<file path="config.mk">
export PLATFORM = asap7
export DESIGN_NAME = adder_if_unit_flat
export DESIGN_NICKNAME = d
export VERILOG_FILES = /design/src/rtl/adder_if_pkg.sv /design/src/rtl/adder_if_unit_if.sv /design/src/rtl/adder_if_unit_core.sv /design/src/rtl/adder_if_unit.sv /design/src/flat_wrapper.sv
export SDC_FILE = /design/constraint.sdc
export NUM_CORES = 1
export LEC_CHECK = 0
export ABC_CLOCK_PERIOD_IN_PS = 300
export BUFFER_PORTS_ARGS = -buffer_cell BUFx4_ASAP7_75t_R
export CAP_MARGIN = 5
export CORE_MARGIN = 1
export CORE_UTILIZATION = 55
export CORNER = BC
export CTS_CLUSTER_SIZE = 20
export DETAILED_ROUTE_END_ITERATION = 16
export HOLD_SLACK_MARGIN = 8.0
export PLACE_DENSITY = 0.92
export SYNTH_ARGS = -nofsm -noshare
export SYNTH_HDL_FRONTEND = slang
export SYNTH_SLANG_ARGS = --single-unit
</file>
<file path="constraint.sdc">
# times in ps, capacitances in fF
create_clock -name clk -period 300 [get_ports clk]
set_clock_uncertainty 5 [all_clocks]
set_input_delay 30 -clock clk [delete_from_list [all_inputs] [get_ports clk]]
set_output_delay 30 -clock clk [all_outputs]
set_load 2 [all_outputs]
</file>
<file path="src/rtl/adder_if_pkg.sv">
// Shared widths and types for the handshaked adder block.
package adder_if_pkg;

    localparam int ADD_W_DEFAULT = 4;
    localparam int CNT_W         = 16;

    typedef logic [ADD_W_DEFAULT-1:0] operand_t;
    typedef logic [ADD_W_DEFAULT:0]   sum_t;

    // Zero-extended add at the default width; the MSB of the result is the carry.
    function automatic sum_t add_ext(input operand_t x, input operand_t y);
        return {1'b0, x} + {1'b0, y};
    endfunction

endpackage

</file>
<file path="src/rtl/adder_if_unit_if.sv">
// Operand-in / sum-out handshake bundle. The master drives operands and
// accepts results; the slave is the adder unit.
interface adder_if_unit_if
    import adder_if_pkg::*;
#(
    parameter int W = ADD_W_DEFAULT
);

    logic         in_valid;
    logic         in_ready;
    logic [W-1:0] a;
    logic [W-1:0] b;
    logic         out_valid;
    logic         out_ready;
    logic [W:0]   out;
    logic         carry;

    modport master (
        output in_valid, a, b, out_ready,
        input  in_ready, out_valid, out, carry
    );

    modport slave (
        input  in_valid, a, b, out_ready,
        output in_ready, out_valid, out, carry
    );

endinterface

</file>
<file path="src/rtl/adder_if_unit_core.sv">
// Pure combinational widening adder: the sum is one bit wider than the
// operands so it can never overflow.
module adder_core
    import adder_if_pkg::*;
#(
    parameter int W = ADD_W_DEFAULT
) (
    input  logic [W-1:0] a,
    input  logic [W-1:0] b,
    output logic [W:0]   sum
);

    // Extend both operands before adding so the carry lands in sum[W].
    always_comb begin
        sum = {1'b0, a} + {1'b0, b};
    end

endmodule

</file>
<file path="src/rtl/adder_if_unit.sv">
// Registered adder with valid/ready on both sides. A single output register
// stage gives one-cycle latency and full throughput: a new sum can be loaded
// in the same edge the old one is handed off.
module adder_if_unit
    import adder_if_pkg::*;
#(
    parameter int W = ADD_W_DEFAULT
) (
    input  logic             clk,
    input  logic             rst_n,
    adder_if_unit_if.slave   bus,
    output logic [CNT_W-1:0] txn_count
);

    logic [W:0]       sum_next;
    logic [W:0]       out_reg;
    logic             carry_reg;
    logic             out_valid_reg;
    logic [CNT_W-1:0] txn_count_reg;
    logic             accept;
    logic             xfer;

    adder_core #(.W(W)) u_core (
        .a   (bus.a),
        .b   (bus.b),
        .sum (sum_next)
    );

    // Ready whenever the output slot is empty or is being drained this edge;
    // held low while reset is asserted.
    assign bus.in_ready = rst_n && (!out_valid_reg || bus.out_ready);
    assign accept       = bus.in_valid && bus.in_ready;
    assign xfer         = out_valid_reg && bus.out_ready;

    // Output register: load on accept, otherwise hold the last sum (not cleared on drain).
    always_ff @(posedge clk or negedge rst_n) begin
        if (!rst_n) begin
            out_reg       <= '0;
            carry_reg     <= 1'b0;
            out_valid_reg <= 1'b0;
        end else begin
            if (accept) begin
                out_reg   <= sum_next;
                carry_reg <= sum_next[W];
            end
            if (accept) begin
                out_valid_reg <= 1'b1;
            end else if (xfer) begin
                out_valid_reg <= 1'b0;
            end
        end
    end

    // Completed output transfers, wrapping naturally at the counter width.
    always_ff @(posedge clk or negedge rst_n) begin
        if (!rst_n) begin
            txn_count_reg <= '0;
        end else if (xfer) begin
            txn_count_reg <= txn_count_reg + 1'b1;
        end
    end

    assign bus.out       = out_reg;
    assign bus.carry     = carry_reg;
    assign bus.out_valid = out_valid_reg;
    assign txn_count     = txn_count_reg;

endmodule

</file>
<file path="src/flat_wrapper.sv">
// flat-port wrapper written by rule: the top's interface ports become plain ports
module adder_if_unit_flat import adder_if_pkg::*;
#(
    parameter int W = ADD_W_DEFAULT
)
  (clk, rst_n, txn_count, bus_in_valid, bus_a, bus_b, bus_out_ready, bus_in_ready, bus_out_valid, bus_out, bus_carry);
  adder_if_unit_if #(.W(W)) bus_i ();
  input  logic clk;
  input  logic rst_n;
  output logic [CNT_W-1:0] txn_count;
  input wire logic [$bits(bus_i.in_valid)-1:0] bus_in_valid;
  input wire logic [$bits(bus_i.a)-1:0] bus_a;
  input wire logic [$bits(bus_i.b)-1:0] bus_b;
  input wire logic [$bits(bus_i.out_ready)-1:0] bus_out_ready;
  output wire logic [$bits(bus_i.in_ready)-1:0] bus_in_ready;
  output wire logic [$bits(bus_i.out_valid)-1:0] bus_out_valid;
  output wire logic [$bits(bus_i.out)-1:0] bus_out;
  output wire logic [$bits(bus_i.carry)-1:0] bus_carry;
  assign bus_i.in_valid = bus_in_valid;
  assign bus_i.a = bus_a;
  assign bus_i.b = bus_b;
  assign bus_i.out_ready = bus_out_ready;
  assign bus_in_ready = bus_i.in_ready;
  assign bus_out_valid = bus_i.out_valid;
  assign bus_out = bus_i.out;
  assign bus_carry = bus_i.carry;
  adder_if_unit #(.W(W)) u_core (.clk(clk), .rst_n(rst_n), .bus(bus_i), .txn_count(txn_count));
endmodule
</file>
# --- After elaboration in Yosys (flattened, before gate mapping) ---
# Index checks and enable logic that the tools add are counted.
word_totals:
  out_inout_bits: 24
  elab_cells: 14
  romBits: 0
  in_bits: 12
  latch_bits: 0
  register_bits: 23
  mem_bits_rw: 0
  mem_count: 0
classes:
  reduce_logical: 6
  shifts: 0
  n_mux: 2
  bitwise_logic: 0
  div_mod_pow: 0
  n_addsub: 2
  mul: 0
  order_cmp: 0
  n_eq_ne: 0
op_table:
  columns: ["cell", "count"]
  rows:
  - ["16-bit by 1-bit adder with 16-bit output, second input constant", 1]
  - ["4-bit by 4-bit adder with 5-bit output", 1]
  - ["1-bit logical AND", 3]
  - ["1-bit two-way mux", 2]
  - ["2-bit nonzero test", 1]
  - ["1-bit logical NOT", 1]
  - ["1-bit logical OR", 1]

# --- Depth between registers and ports, before layout ---
# Gate-level depths: netlist of run 1.
depth:
  word_depth: 5
  mapped_depth: 6
  depth_no_buf: 6

# --- By module ---
# A second synthesis of run 1 with hierarchy kept.
hier_totals:
  hier_cells: 115
  area_unflattened_um2: 17.613
by_module_without_submodules:
  columns: ["mod", "seq_area_each_um2", "instances", "cells_per_inst", "area_each_um2"]
  rows:
  - ["adder_if_unit", 8.340, 1, 99, 15.469]
  - ["adder_core", 0.000, 1, 16, 2.143]

# --- Worst setup path after synthesis of run 1 ---
# OpenSTA, ideal clock, no wires.
synth_timing:
  path_type: "register to register"
  from: "register u_core.txn_count_reg[2] (netlist: u_core.txn_count[2])"
  to: "register u_core.txn_count_reg[14] (netlist: u_core.txn_count[14])"
  slack_ps: 113.0
  stages_incl_launch_ff: 6
  arrival_time_ps: 166.6
  setup_time_ps: 15.4
  synth_period_minus_slack_ps: 187.0
  path_cell_list: "DFFASRHQNx1 -> OR4x1 -> OR4x1 -> BUFx6f -> OR4x2 -> AOI22x1"
synth_via:
  elab_chain_cells: 1
synth_rtl:
  columns: ["item", "line_no", "source"]
  rows:
  - ["from (decl)", "adder_if_unit.sv:19", "logic [CNT_W-1:0] txn_count_reg;"]
  - ["from (signal assigned)", "adder_if_unit.sv:59", "txn_count_reg <= txn_count_reg + 1'b1;"]
  - ["16-bit by 1-bit adder with 16-bit output", "adder_if_unit.sv:59", null]
# No other way between the ends.
# A chain may end at the register's enable or synchronous reset.

# --- Final worst setup path of run 1 ---
# Ends and elaborated chain as after synthesis.

==> results of run 1 <==
through the flow:
| stage | instances | setup WS [ps] |
|---|---|---|
| 2_1_floorplan | 135 | 113 |
| 3_3_place_gp | 207 | 98.5 |
| 3_5_place_dp | 207 | 96.2 |
| 4_1_cts | 213 | 89.9 |
| 5_1_grt | 213 | 81.3 |
| 6_report | 213 | 88.0 |
where the power goes:
part | switching (mW) | total [mW] | internal [mW]
registers | 0.0241 | 0.157 | 0.133
logic | 0.0651 | 0.162 | 0.0970
clock network | 0.0349 | 0.0505 | 0.0156
total | 0.124 | 0.369 | 0.245
Yosys cell counts (2+ instances only):
cell type | n | area share, %
OR2x2 | 2 | 1.0
AO21x1 | 4 | 2.0
NOR3x1 | 2 | 1.9
NAND2x1 | 3 | 1.5
XNOR2x2 | 12 | 11
AND2x2 | 5 | 2.5
OR4x1 | 2 | 1.2
OR5x1 | 3 | 2.0
NOR2x1 | 5 | 2.5
OR3x1 | 4 | 2.0
MAJx2 | 2 | 1.5
BUFx2 | 2 | 0.85
OR4x2 | 2 | 1.4
OA21x2 | 8 | 4.8
OAI21x1 | 2 | 1.4
DFFASRHQNx1 | 22 | 49
AO22x1 | 2 | 1.5
INVx1 | 25 | 6.4
tightest hold or removal path: cells and delay by family:
kind,cells,cell delay [ps]
compound gates,1,16
simple gates,1,7
buf+inv,1,16
metal layers:
metal | track usage, % | part of all wire [%]
M6 | 0 | 0
M2 | 14.5 | 35
M5 | 3.71 | 5.5
M7 | 0 | 0
M4 | 3.35 | 11
M3 | 14.0 | 48
final cells by class:
class                           instances  area share (%)
Tap cell                               40            5.08
Inverter                               25            4.76
Tie cell                               22            4.19
Clock buffer                            3           0.952
Multi-Input combinational cell         63            32.2
Sequential cell                        22            36.3
Clock inverter                          1           0.317
Timing Repair Buffer                   37            16.2
worst max-delay path by stage:
stage	to	slack (ps)	cells past startpoint
2_1_floorplan	u_core.txn_count[14]	113	5
3_3_place_gp	u_core.txn_count[14]	99	4
3_5_place_dp	u_core.txn_count[14]	96	4
4_1_cts	u_core.txn_count[14]	90	4
5_1_grt	u_core.txn_count[14]	81	4
6_report	u_core.txn_count[14]	88	4
cells by family after synthesis:
family,synth area share [%]
buf+inv,8.06
simple gates,16.1
flops,48.6
compound gates,12.1
xor+xnor,12.2
fa+ha+maj,2.72
other cells,0.255
==> run_results.csv, run 1 <==
group,metric,value,unit
cts,cts_hold_buf,2,
worst_setup_path,cp-startpoint,"u_core.txn_count[2]",
floorplan,die_w,7.59,um
worst_setup_path,r2r_start,"u_core.txn_count[2]",
hold_path,worstHoldStart,"bus_in_valid",
yosys,netlist_instances,114,
placed_design,dp_hpwl,256,um
worst_setup_path,r2r_cells,4,
sta,fmax,4.72,GHz
drt,drt-wirelength-per-cell,1.44,um
worst_setup_path,crit_chain,"OR4x1, OR4x1, OR4x2, AOI22x1",
cts,cts_max_level,1,
worst_setup_path,critPathMaxStageDelay,58,ps
yosys,yosys_warnings,1,
sta,min_period_over_period,70.7,%
yosys,seq_area_frac_synth,48.6,%
sta,tightestPinTransition,68.9,ps
job,drv_cap,0,
drt,wirelength,307,um
hold_path,min_to,"u_core.bus.out[3]",
worst_setup_path,timing.rr.end,"u_core.txn_count[14]",
worst_setup_path,cp_slowest_cell,"DFFASRHQNx1",
floorplan,design.core.area,30.0,sq um
drt,drt-initial-drc-count,35,
floorplan,io_pins,36,
worst_setup_path,crit_family,"simple AND/OR/NAND/NOR gates",
worst_setup_path,worstPathMaxFanout,10,
yosys,async_reset_ff_share,100,%
drt,m2Wirelength,107,um
yosys,synth_area,17.2,sq um
finish,nets,187,
sta,min_period,212,ps
hold_path,holdPathStages,3,
sta,hold_viol_final,0,
placed_design,gp_congestion,0.519,
yosys,ys.flop_type,"DFFASRHQNx1",
finish,layout-drive-gt1-share,42.2,%
power_and_ir_drop,power.density,16100,nW/um^2
worst_setup_path,worstPathRequired,317,ps
sta,rsz0062_at_grt,"false",
finish,layout_commonest_cell,"BUFx4",
drt,vias,1154,
worst_setup_path,end_kind,"flip-flop",
finish,final_util,76.5,%
status,run_status,"finished clean",
finish,diodes,0,
worst_setup_path,startpoint_type,"flip-flop",
cts,cts_resized,0,
global_route,overflow,0,
finish,fin_area,23.0,sq um
worst_setup_path,path_class,"flip-flop to flip-flop",
cts,postCtsSetupRepairBufs,0,
power_and_ir_drop,leakagePower,11.7,nW
yosys,synth.avg_cell_area,0.151,sq um
yosys,synth_cell_types,25,
drt,drc,0,
global_route,grt_max_degree,23,
finish,regArea,8.34,sq um
sta,slew_headroom,78.5,%
finish,largest_register_ffs,16,
power_and_ir_drop,ir_worst_vdd,0.0140,V
global_route,grt_pass1_vias,1211,
cts,cts_made_buffers,3,
cts,cts.sink_count,22,
cts,clk_pin_slew,30,ps
finish,nFillCells,144,
placed_design,place_area,22.5,sq um
drt,route.m3.wl,148,um
floorplan,rows,20,
finish,multi_input_area,7.41,sq um
power_and_ir_drop,total_power,0.369,mW
worst_setup_path,crit_top_cell,"OR4x1",
global_route,track_usage,7.18,%
sta,holdWs,14.2,ps
worst_setup_path,r2r_slack,88,ps
yosys,ys_ff_latch,22,
drt,ant_nets,0,
hold_path,holdCritPathClass,"input port to flip-flop",
drt,wl_m4,34,um
sta,fin_tns_setup,0,ps
cts,clock_path_buffers,2,
placed_design,io_buffers,35,
global_route,grt_pass1_wl,533,um
drt,drt_first_pass_iters,2,
cts,cts_tree,"built",
sta,setup_violations,0,
drt,viasPerCell,5.42,
floorplan,die_h,7.59,um
floorplan,die_area,57.6,sq um
sta,final_max_slew_viol_count,0,
cts,clock-root-buffer,"BUFx2",
floorplan,start_util,57.2,%
worst_setup_path,cp.arrival,229,ps
finish,final_cell_mix,"BUFx4 (35), INVx1 (25), DFFASRHQNx1 (22), TIEHIx1 (22), XNOR2x2 (12)",
finish,areaGrowthSynthToFinish,33.8,%
worst_setup_path,crit_buf_inv,0,
cts,insertion_delay,37,ps
Note: power is estimated with default switching activity, not from simulation.
==> inputs of run 2 (changes only) <==
Settings changed: ABC_CLOCK_PERIOD_IN_PS 300 to 190, CORE_UTILIZATION 55 to 47, PLACE_DENSITY 0.92 to 0.85.
Clock period 300 ps to 190 ps, I/O delays scaled along.
==> run_results.csv, run 2 (synthesis gave the netlist of run 1 again) <==
group,metric,value,unit
sta,min_period,186,ps
drt,route.m3.wl,166,um
hold_path,holdCritPathClass,"input port to async pin",
sta,rsz0062_at_grt,"false",
sta,fin_ws,4.48,ps
power_and_ir_drop,ir_worst_vdd,0.00920,V
floorplan,die_w,8.05,um
power_and_ir_drop,power.density,26200,nW/um^2
drt,wl_m4,29,um
sta,tightestPinTransition,52.0,ps
global_route,track_usage,6.40,%
finish,areaGrowthSynthToFinish,43.0,%
cts,cts_tree,"built",
cts,clk_pin_slew,27,ps
status,run_status,"finished clean",
drt,wirelength,317,um
global_route,grt_max_degree,23,
power_and_ir_drop,total_power,0.644,mW
worst_setup_path,r2r_cells,4,
placed_design,place_area,23.6,sq um
drt,ant_nets,0,
worst_setup_path,crit_family,"simple AND/OR/NAND/NOR gates",
cts,insertion_delay,35,ps
sta,slew_headroom,83.8,%
worst_setup_path,crit_buf_inv,0,
finish,fin_area,24.6,sq um
worst_setup_path,cp_slowest_cell,"DFFASRHQNx1",
sta,setup_violations,0,
worst_setup_path,worstPathMaxFanout,9,
sta,min_period_over_period,97.6,%
sta,holdWs,6.76,ps
finish,largest_register_ffs,16,
sta,fmax,5.39,GHz
worst_setup_path,crit_top_cell,"OR4x2",
worst_setup_path,end_kind,"flip-flop",
finish,nets,203,
finish,final_cell_mix,"BUFx4 (35), INVx1 (25), DFFASRHQNx1 (22), TIEHIx1 (22), BUFx3 (13)",
finish,diodes,0,
sta,fin_tns_setup,0,ps
placed_design,dp_hpwl,262,um
placed_design,place_ws,-0.236,ps
worst_setup_path,cp_num_cells,4,
drt,viasPerCell,5.22,
cts,clock-root-buffer,"BUFx2",
worst_setup_path,path_class,"flip-flop to flip-flop",
floorplan,io_pins,36,
floorplan,die_h,8.05,um
cts,clock_path_buffers,2,
sta,final_max_slew_viol_count,0,
floorplan,die_area,64.7,sq um
global_route,grt_pass1_vias,1229,
finish,multi_input_area,7.42,sq um
worst_setup_path,crit_chain,"OR4x1, OR4x2, OR4x2, XNOR2x1",
finish,regArea,8.34,sq um
global_route,grt_pass1_wl,531,um
sta,hold_viol_final,0,
floorplan,design.core.area,35.6,sq um
finish,layout_commonest_cell,"BUFx4",
finish,final_util,69.0,%
worst_setup_path,worstPathRequired,207,ps
job,drv_cap,0,
floorplan,start_util,48.2,%
cts,cts.sink_count,22,
finish,fin_cells,233,
worst_setup_path,cp.arrival,203,ps
drt,drt-wirelength-per-cell,1.36,um
drt,drt_first_pass_iters,2,
cts,cts_max_level,1,
placed_design,place_inst,222,
finish,layout-drive-gt1-share,47.6,%
worst_setup_path,critPathMaxStageDelay,47,ps
drt,vias,1217,
worst_setup_path,startpoint_type,"flip-flop",
global_route,overflow,0,
drt,m2Wirelength,104,um
drt,drc,0,
placed_design,gp_congestion,0.472,
placed_design,io_buffers,35,
drt,drt-initial-drc-count,12,
cts,cts_made_buffers,3,
floorplan,rows,22,
power_and_ir_drop,leakagePower,13.2,nW
finish,nFillCells,178,
==> run 2: worst reg2reg max path: stages (launching register included) <==
cell	delay, ps
DFFASRHQNx1	47
OR4x1	28
OR4x2	43
OR4x2	40
XNOR2x1	10
==> run 2: final timing paths <==
path	start	to	slack (ps)
max	u_core.txn_count[4]	u_core.txn_count[10]	4
min	rst_n	u_core.txn_count[12]	7
max reg2reg	u_core.txn_count[4]	u_core.txn_count[10]	4
min reg2reg	u_core.txn_count[11]	u_core.txn_count[11]	39
max in group asynchronous	rst_n	u_core.txn_count[14]	157
min in group clk	bus_b[3]	u_core.bus.carry	12
==> run 2: report_power, final <==
group	internal (mW)	leakage (nW)	switching, mW
logic	0.188	10.2	0.126
clock network	0.0452	0.283	0.0521
registers	0.209	2.62	0.0231
total	0.443	13.2	0.202
==> run 2: layout make-up <==
class                   count  area share, %
tie cells                  22           3.92
well taps                  44           5.22
multi-input cells          63           30.2
clock buffers               4           1.60
inverters                  25           4.45
flip-flops and latches     22           33.9
repair buffers             53           20.7
==> run 2: routing by layer <==
layer	up-vias	part of all wire [%]	global-route usage [%]
M2	655	33	12.1
M1	485	-	-
M5	0	5.4	3.90
M3	61	52	13.3
M4	16	9.1	2.27
M7	-	0	0
M6	0	0	0
==> run 2: what timing repair did <==
action	in CTS	in global routing
pin swaps	0	1
gates resized for setup	1	0
hold endpoints to repair	26	0
setup buffers	0	2
setup endpoints to repair	6	3
hold buffers	5	0
==> inputs of run 3 (changes only) <==
Settings changed: ABC_CLOCK_PERIOD_IN_PS 190 to 170.
Clock period 190 ps to 170 ps, I/O delays scaled along.
==> run_results.csv, run 3 (synthesis gave the netlist of run 1 again) <==
group,metric,value,unit
cts,clk_pin_slew,27,ps
sta,min_period_over_period,107,%
drt,drt-wirelength-per-cell,1.33,um
worst_setup_path,timing.rr.end,"u_core.txn_count[10]",
global_route,grt_pass1_wl,560,um
drt,ant_nets,0,
finish,fin_area,25.5,sq um
power_and_ir_drop,power.density,28600,nW/um^2
worst_setup_path,worstPathMaxFanout,5,
placed_design,place_area,24.3,sq um
sta,holdWs,10.4,ps
worst_setup_path,r2r_cells,5,
placed_design,place_ws,-11.8,ps
worst_setup_path,startpoint_type,"flip-flop",
drt,route.m3.wl,168,um
drt,m2Wirelength,104,um
global_route,track_usage,6.62,%
placed_design,dp_hpwl,268,um
floorplan,design.core.area,35.6,sq um
floorplan,start_util,48.2,%
drt,top_layer,"M5",
sta,fin_tns_setup,-77.1,ps
worst_setup_path,worstPathRequired,187,ps
sta,setup_violations,9,
finish,final_cell_mix,"BUFx4 (35), INVx1 (25), DFFASRHQNx1 (22), TIEHIx1 (22), BUFx3 (19)",
power_and_ir_drop,ir_worst_vdd,0.00952,V
global_route,overflow,0,
global_route,grt_pass1_vias,1294,
global_route,grt_max_degree,23,
drt,drc,0,
power_and_ir_drop,leakagePower,14.1,nW
hold_path,holdPathStages,4,
sta,fin_ws,-12.0,ps
drt,viasPerCell,5.18,
drt,vias,1254,
floorplan,io_pins,36,
cts,cts_tree,"built",
cts,cts.sink_count,22,
drt,drt-initial-drc-count,20,
sta,rsz0062_at_grt,"true",
job,drv_cap,0,
placed_design,io_buffers,35,
worst_setup_path,end_kind,"flip-flop",
finish,diodes,0,
hold_path,worstHoldStart,"bus_b[2]",
drt,drt_first_pass_iters,2,
worst_setup_path,r2r_slack,-12,ps
cts,insertion_delay,35,ps
sta,min_period,182,ps
sta,tightestPinTransition,49.7,ps
floorplan,rows,22,
drt,wl_m4,35,um
drt,wirelength,323,um
worst_setup_path,r2r_start,"u_core.txn_count[5]",
finish,largest_register_ffs,16,
finish,nets,212,
sta,slew_headroom,84.5,%
cts,clock_path_buffers,2,
placed_design,gp_congestion,0.490,
worst_setup_path,path_class,"flip-flop to flip-flop",
finish,areaGrowthSynthToFinish,48.4,%
cts,clock-root-buffer,"BUFx2",
hold_path,holdCritPathClass,"input port to flip-flop",
sta,fmax,5.50,GHz
status,failed_checks,"setup timing",
floorplan,die_w,8.05,um
worst_setup_path,cp.arrival,199,ps
hold_path,min_to,"u_core.bus.out[2]",
sta,final_max_slew_viol_count,0,
floorplan,die_h,8.05,um
status,run_status,"finished with violations",
sta,hold_viol_final,0,
floorplan,die_area,64.7,sq um
finish,layout-drive-gt1-share,50.5,%
cts,cts_max_level,1,
cts,cts_made_buffers,3,
finish,layout_commonest_cell,"BUFx4",
-- run 3: through the flow --
step	utilization (%)	total power, mW	cells
3_3_place_gp	68.2	0.614	229
4_1_cts	71.4	0.733	241
6_report	71.6	0.728	242
3_5_place_dp	68.2	0.620	229
5_1_grt	71.6	0.752	242
2_1_floorplan	-	0.455	135
-- run 3: worst max-delay path by stage --
stage,start,end,slack (ps),cells after the start
final,u_core.txn_count[5],u_core.txn_count[10],-12,5
after global routing,u_core.txn_count[5],u_core.txn_count[10],-17,5
after CTS,u_core.txn_count[3],u_core.txn_count[10],-14,5
after detailed placement,u_core.txn_count[5],u_core.txn_count[10],-12,5
after global placement,u_core.txn_count[5],u_core.txn_count[10],-8,5
after floorplan,u_core.txn_count[2],u_core.txn_count[10],-17,5
-- run 3: area by class of cell --
cell class	instances	area, sq um
multi-input cells	63	7.52
repair buffers	62	5.89
inverters	25	1.09
clock buffers	4	0.394
flip-flops and latches	22	8.34
fillers	203	10.1
well taps	44	1.28
tie cells	22	0.962
-- run 3: critical path, stage by stage (launching register included) --
cell and delay, ps:
DFFASRHQNx1 47, OR4x1 29, OR4x1 32, BUFx6f 16
OR4x2 31, XNOR2x1 9
-- run 3: report_power, final --
group | internal (mW) | total (mW) | switching (mW)
Sequential | 0.234 | 0.259 | 0.0247
Combinational | 0.214 | 0.360 | 0.145
Clock | 0.0506 | 0.110 | 0.0594
Total | 0.499 | 0.728 | 0.229
-- run 3: layer usage --
| metal | up-vias | GRT usage (%) |
|---|---|---|
| M1 | 503 | - |
| M2 | 659 | 13.3 |
| M3 | 75 | 14.0 |
| M4 | 17 | 2.58 |
| M5 | 0 | 2.45 |
| M6 | 0 | 0 |
| M7 | - | 0 |
-- run 3: what timing repair did --
item                                    4_1_cts  5_1_grt
setup buffers                                 1        0
gates cloned                                  1        0
hold buffers                                  6        1
hold endpoints to repair                     26        1
resized for setup                             3        0
pin swaps                                     7        2
endpoints found under the setup margin        8       10
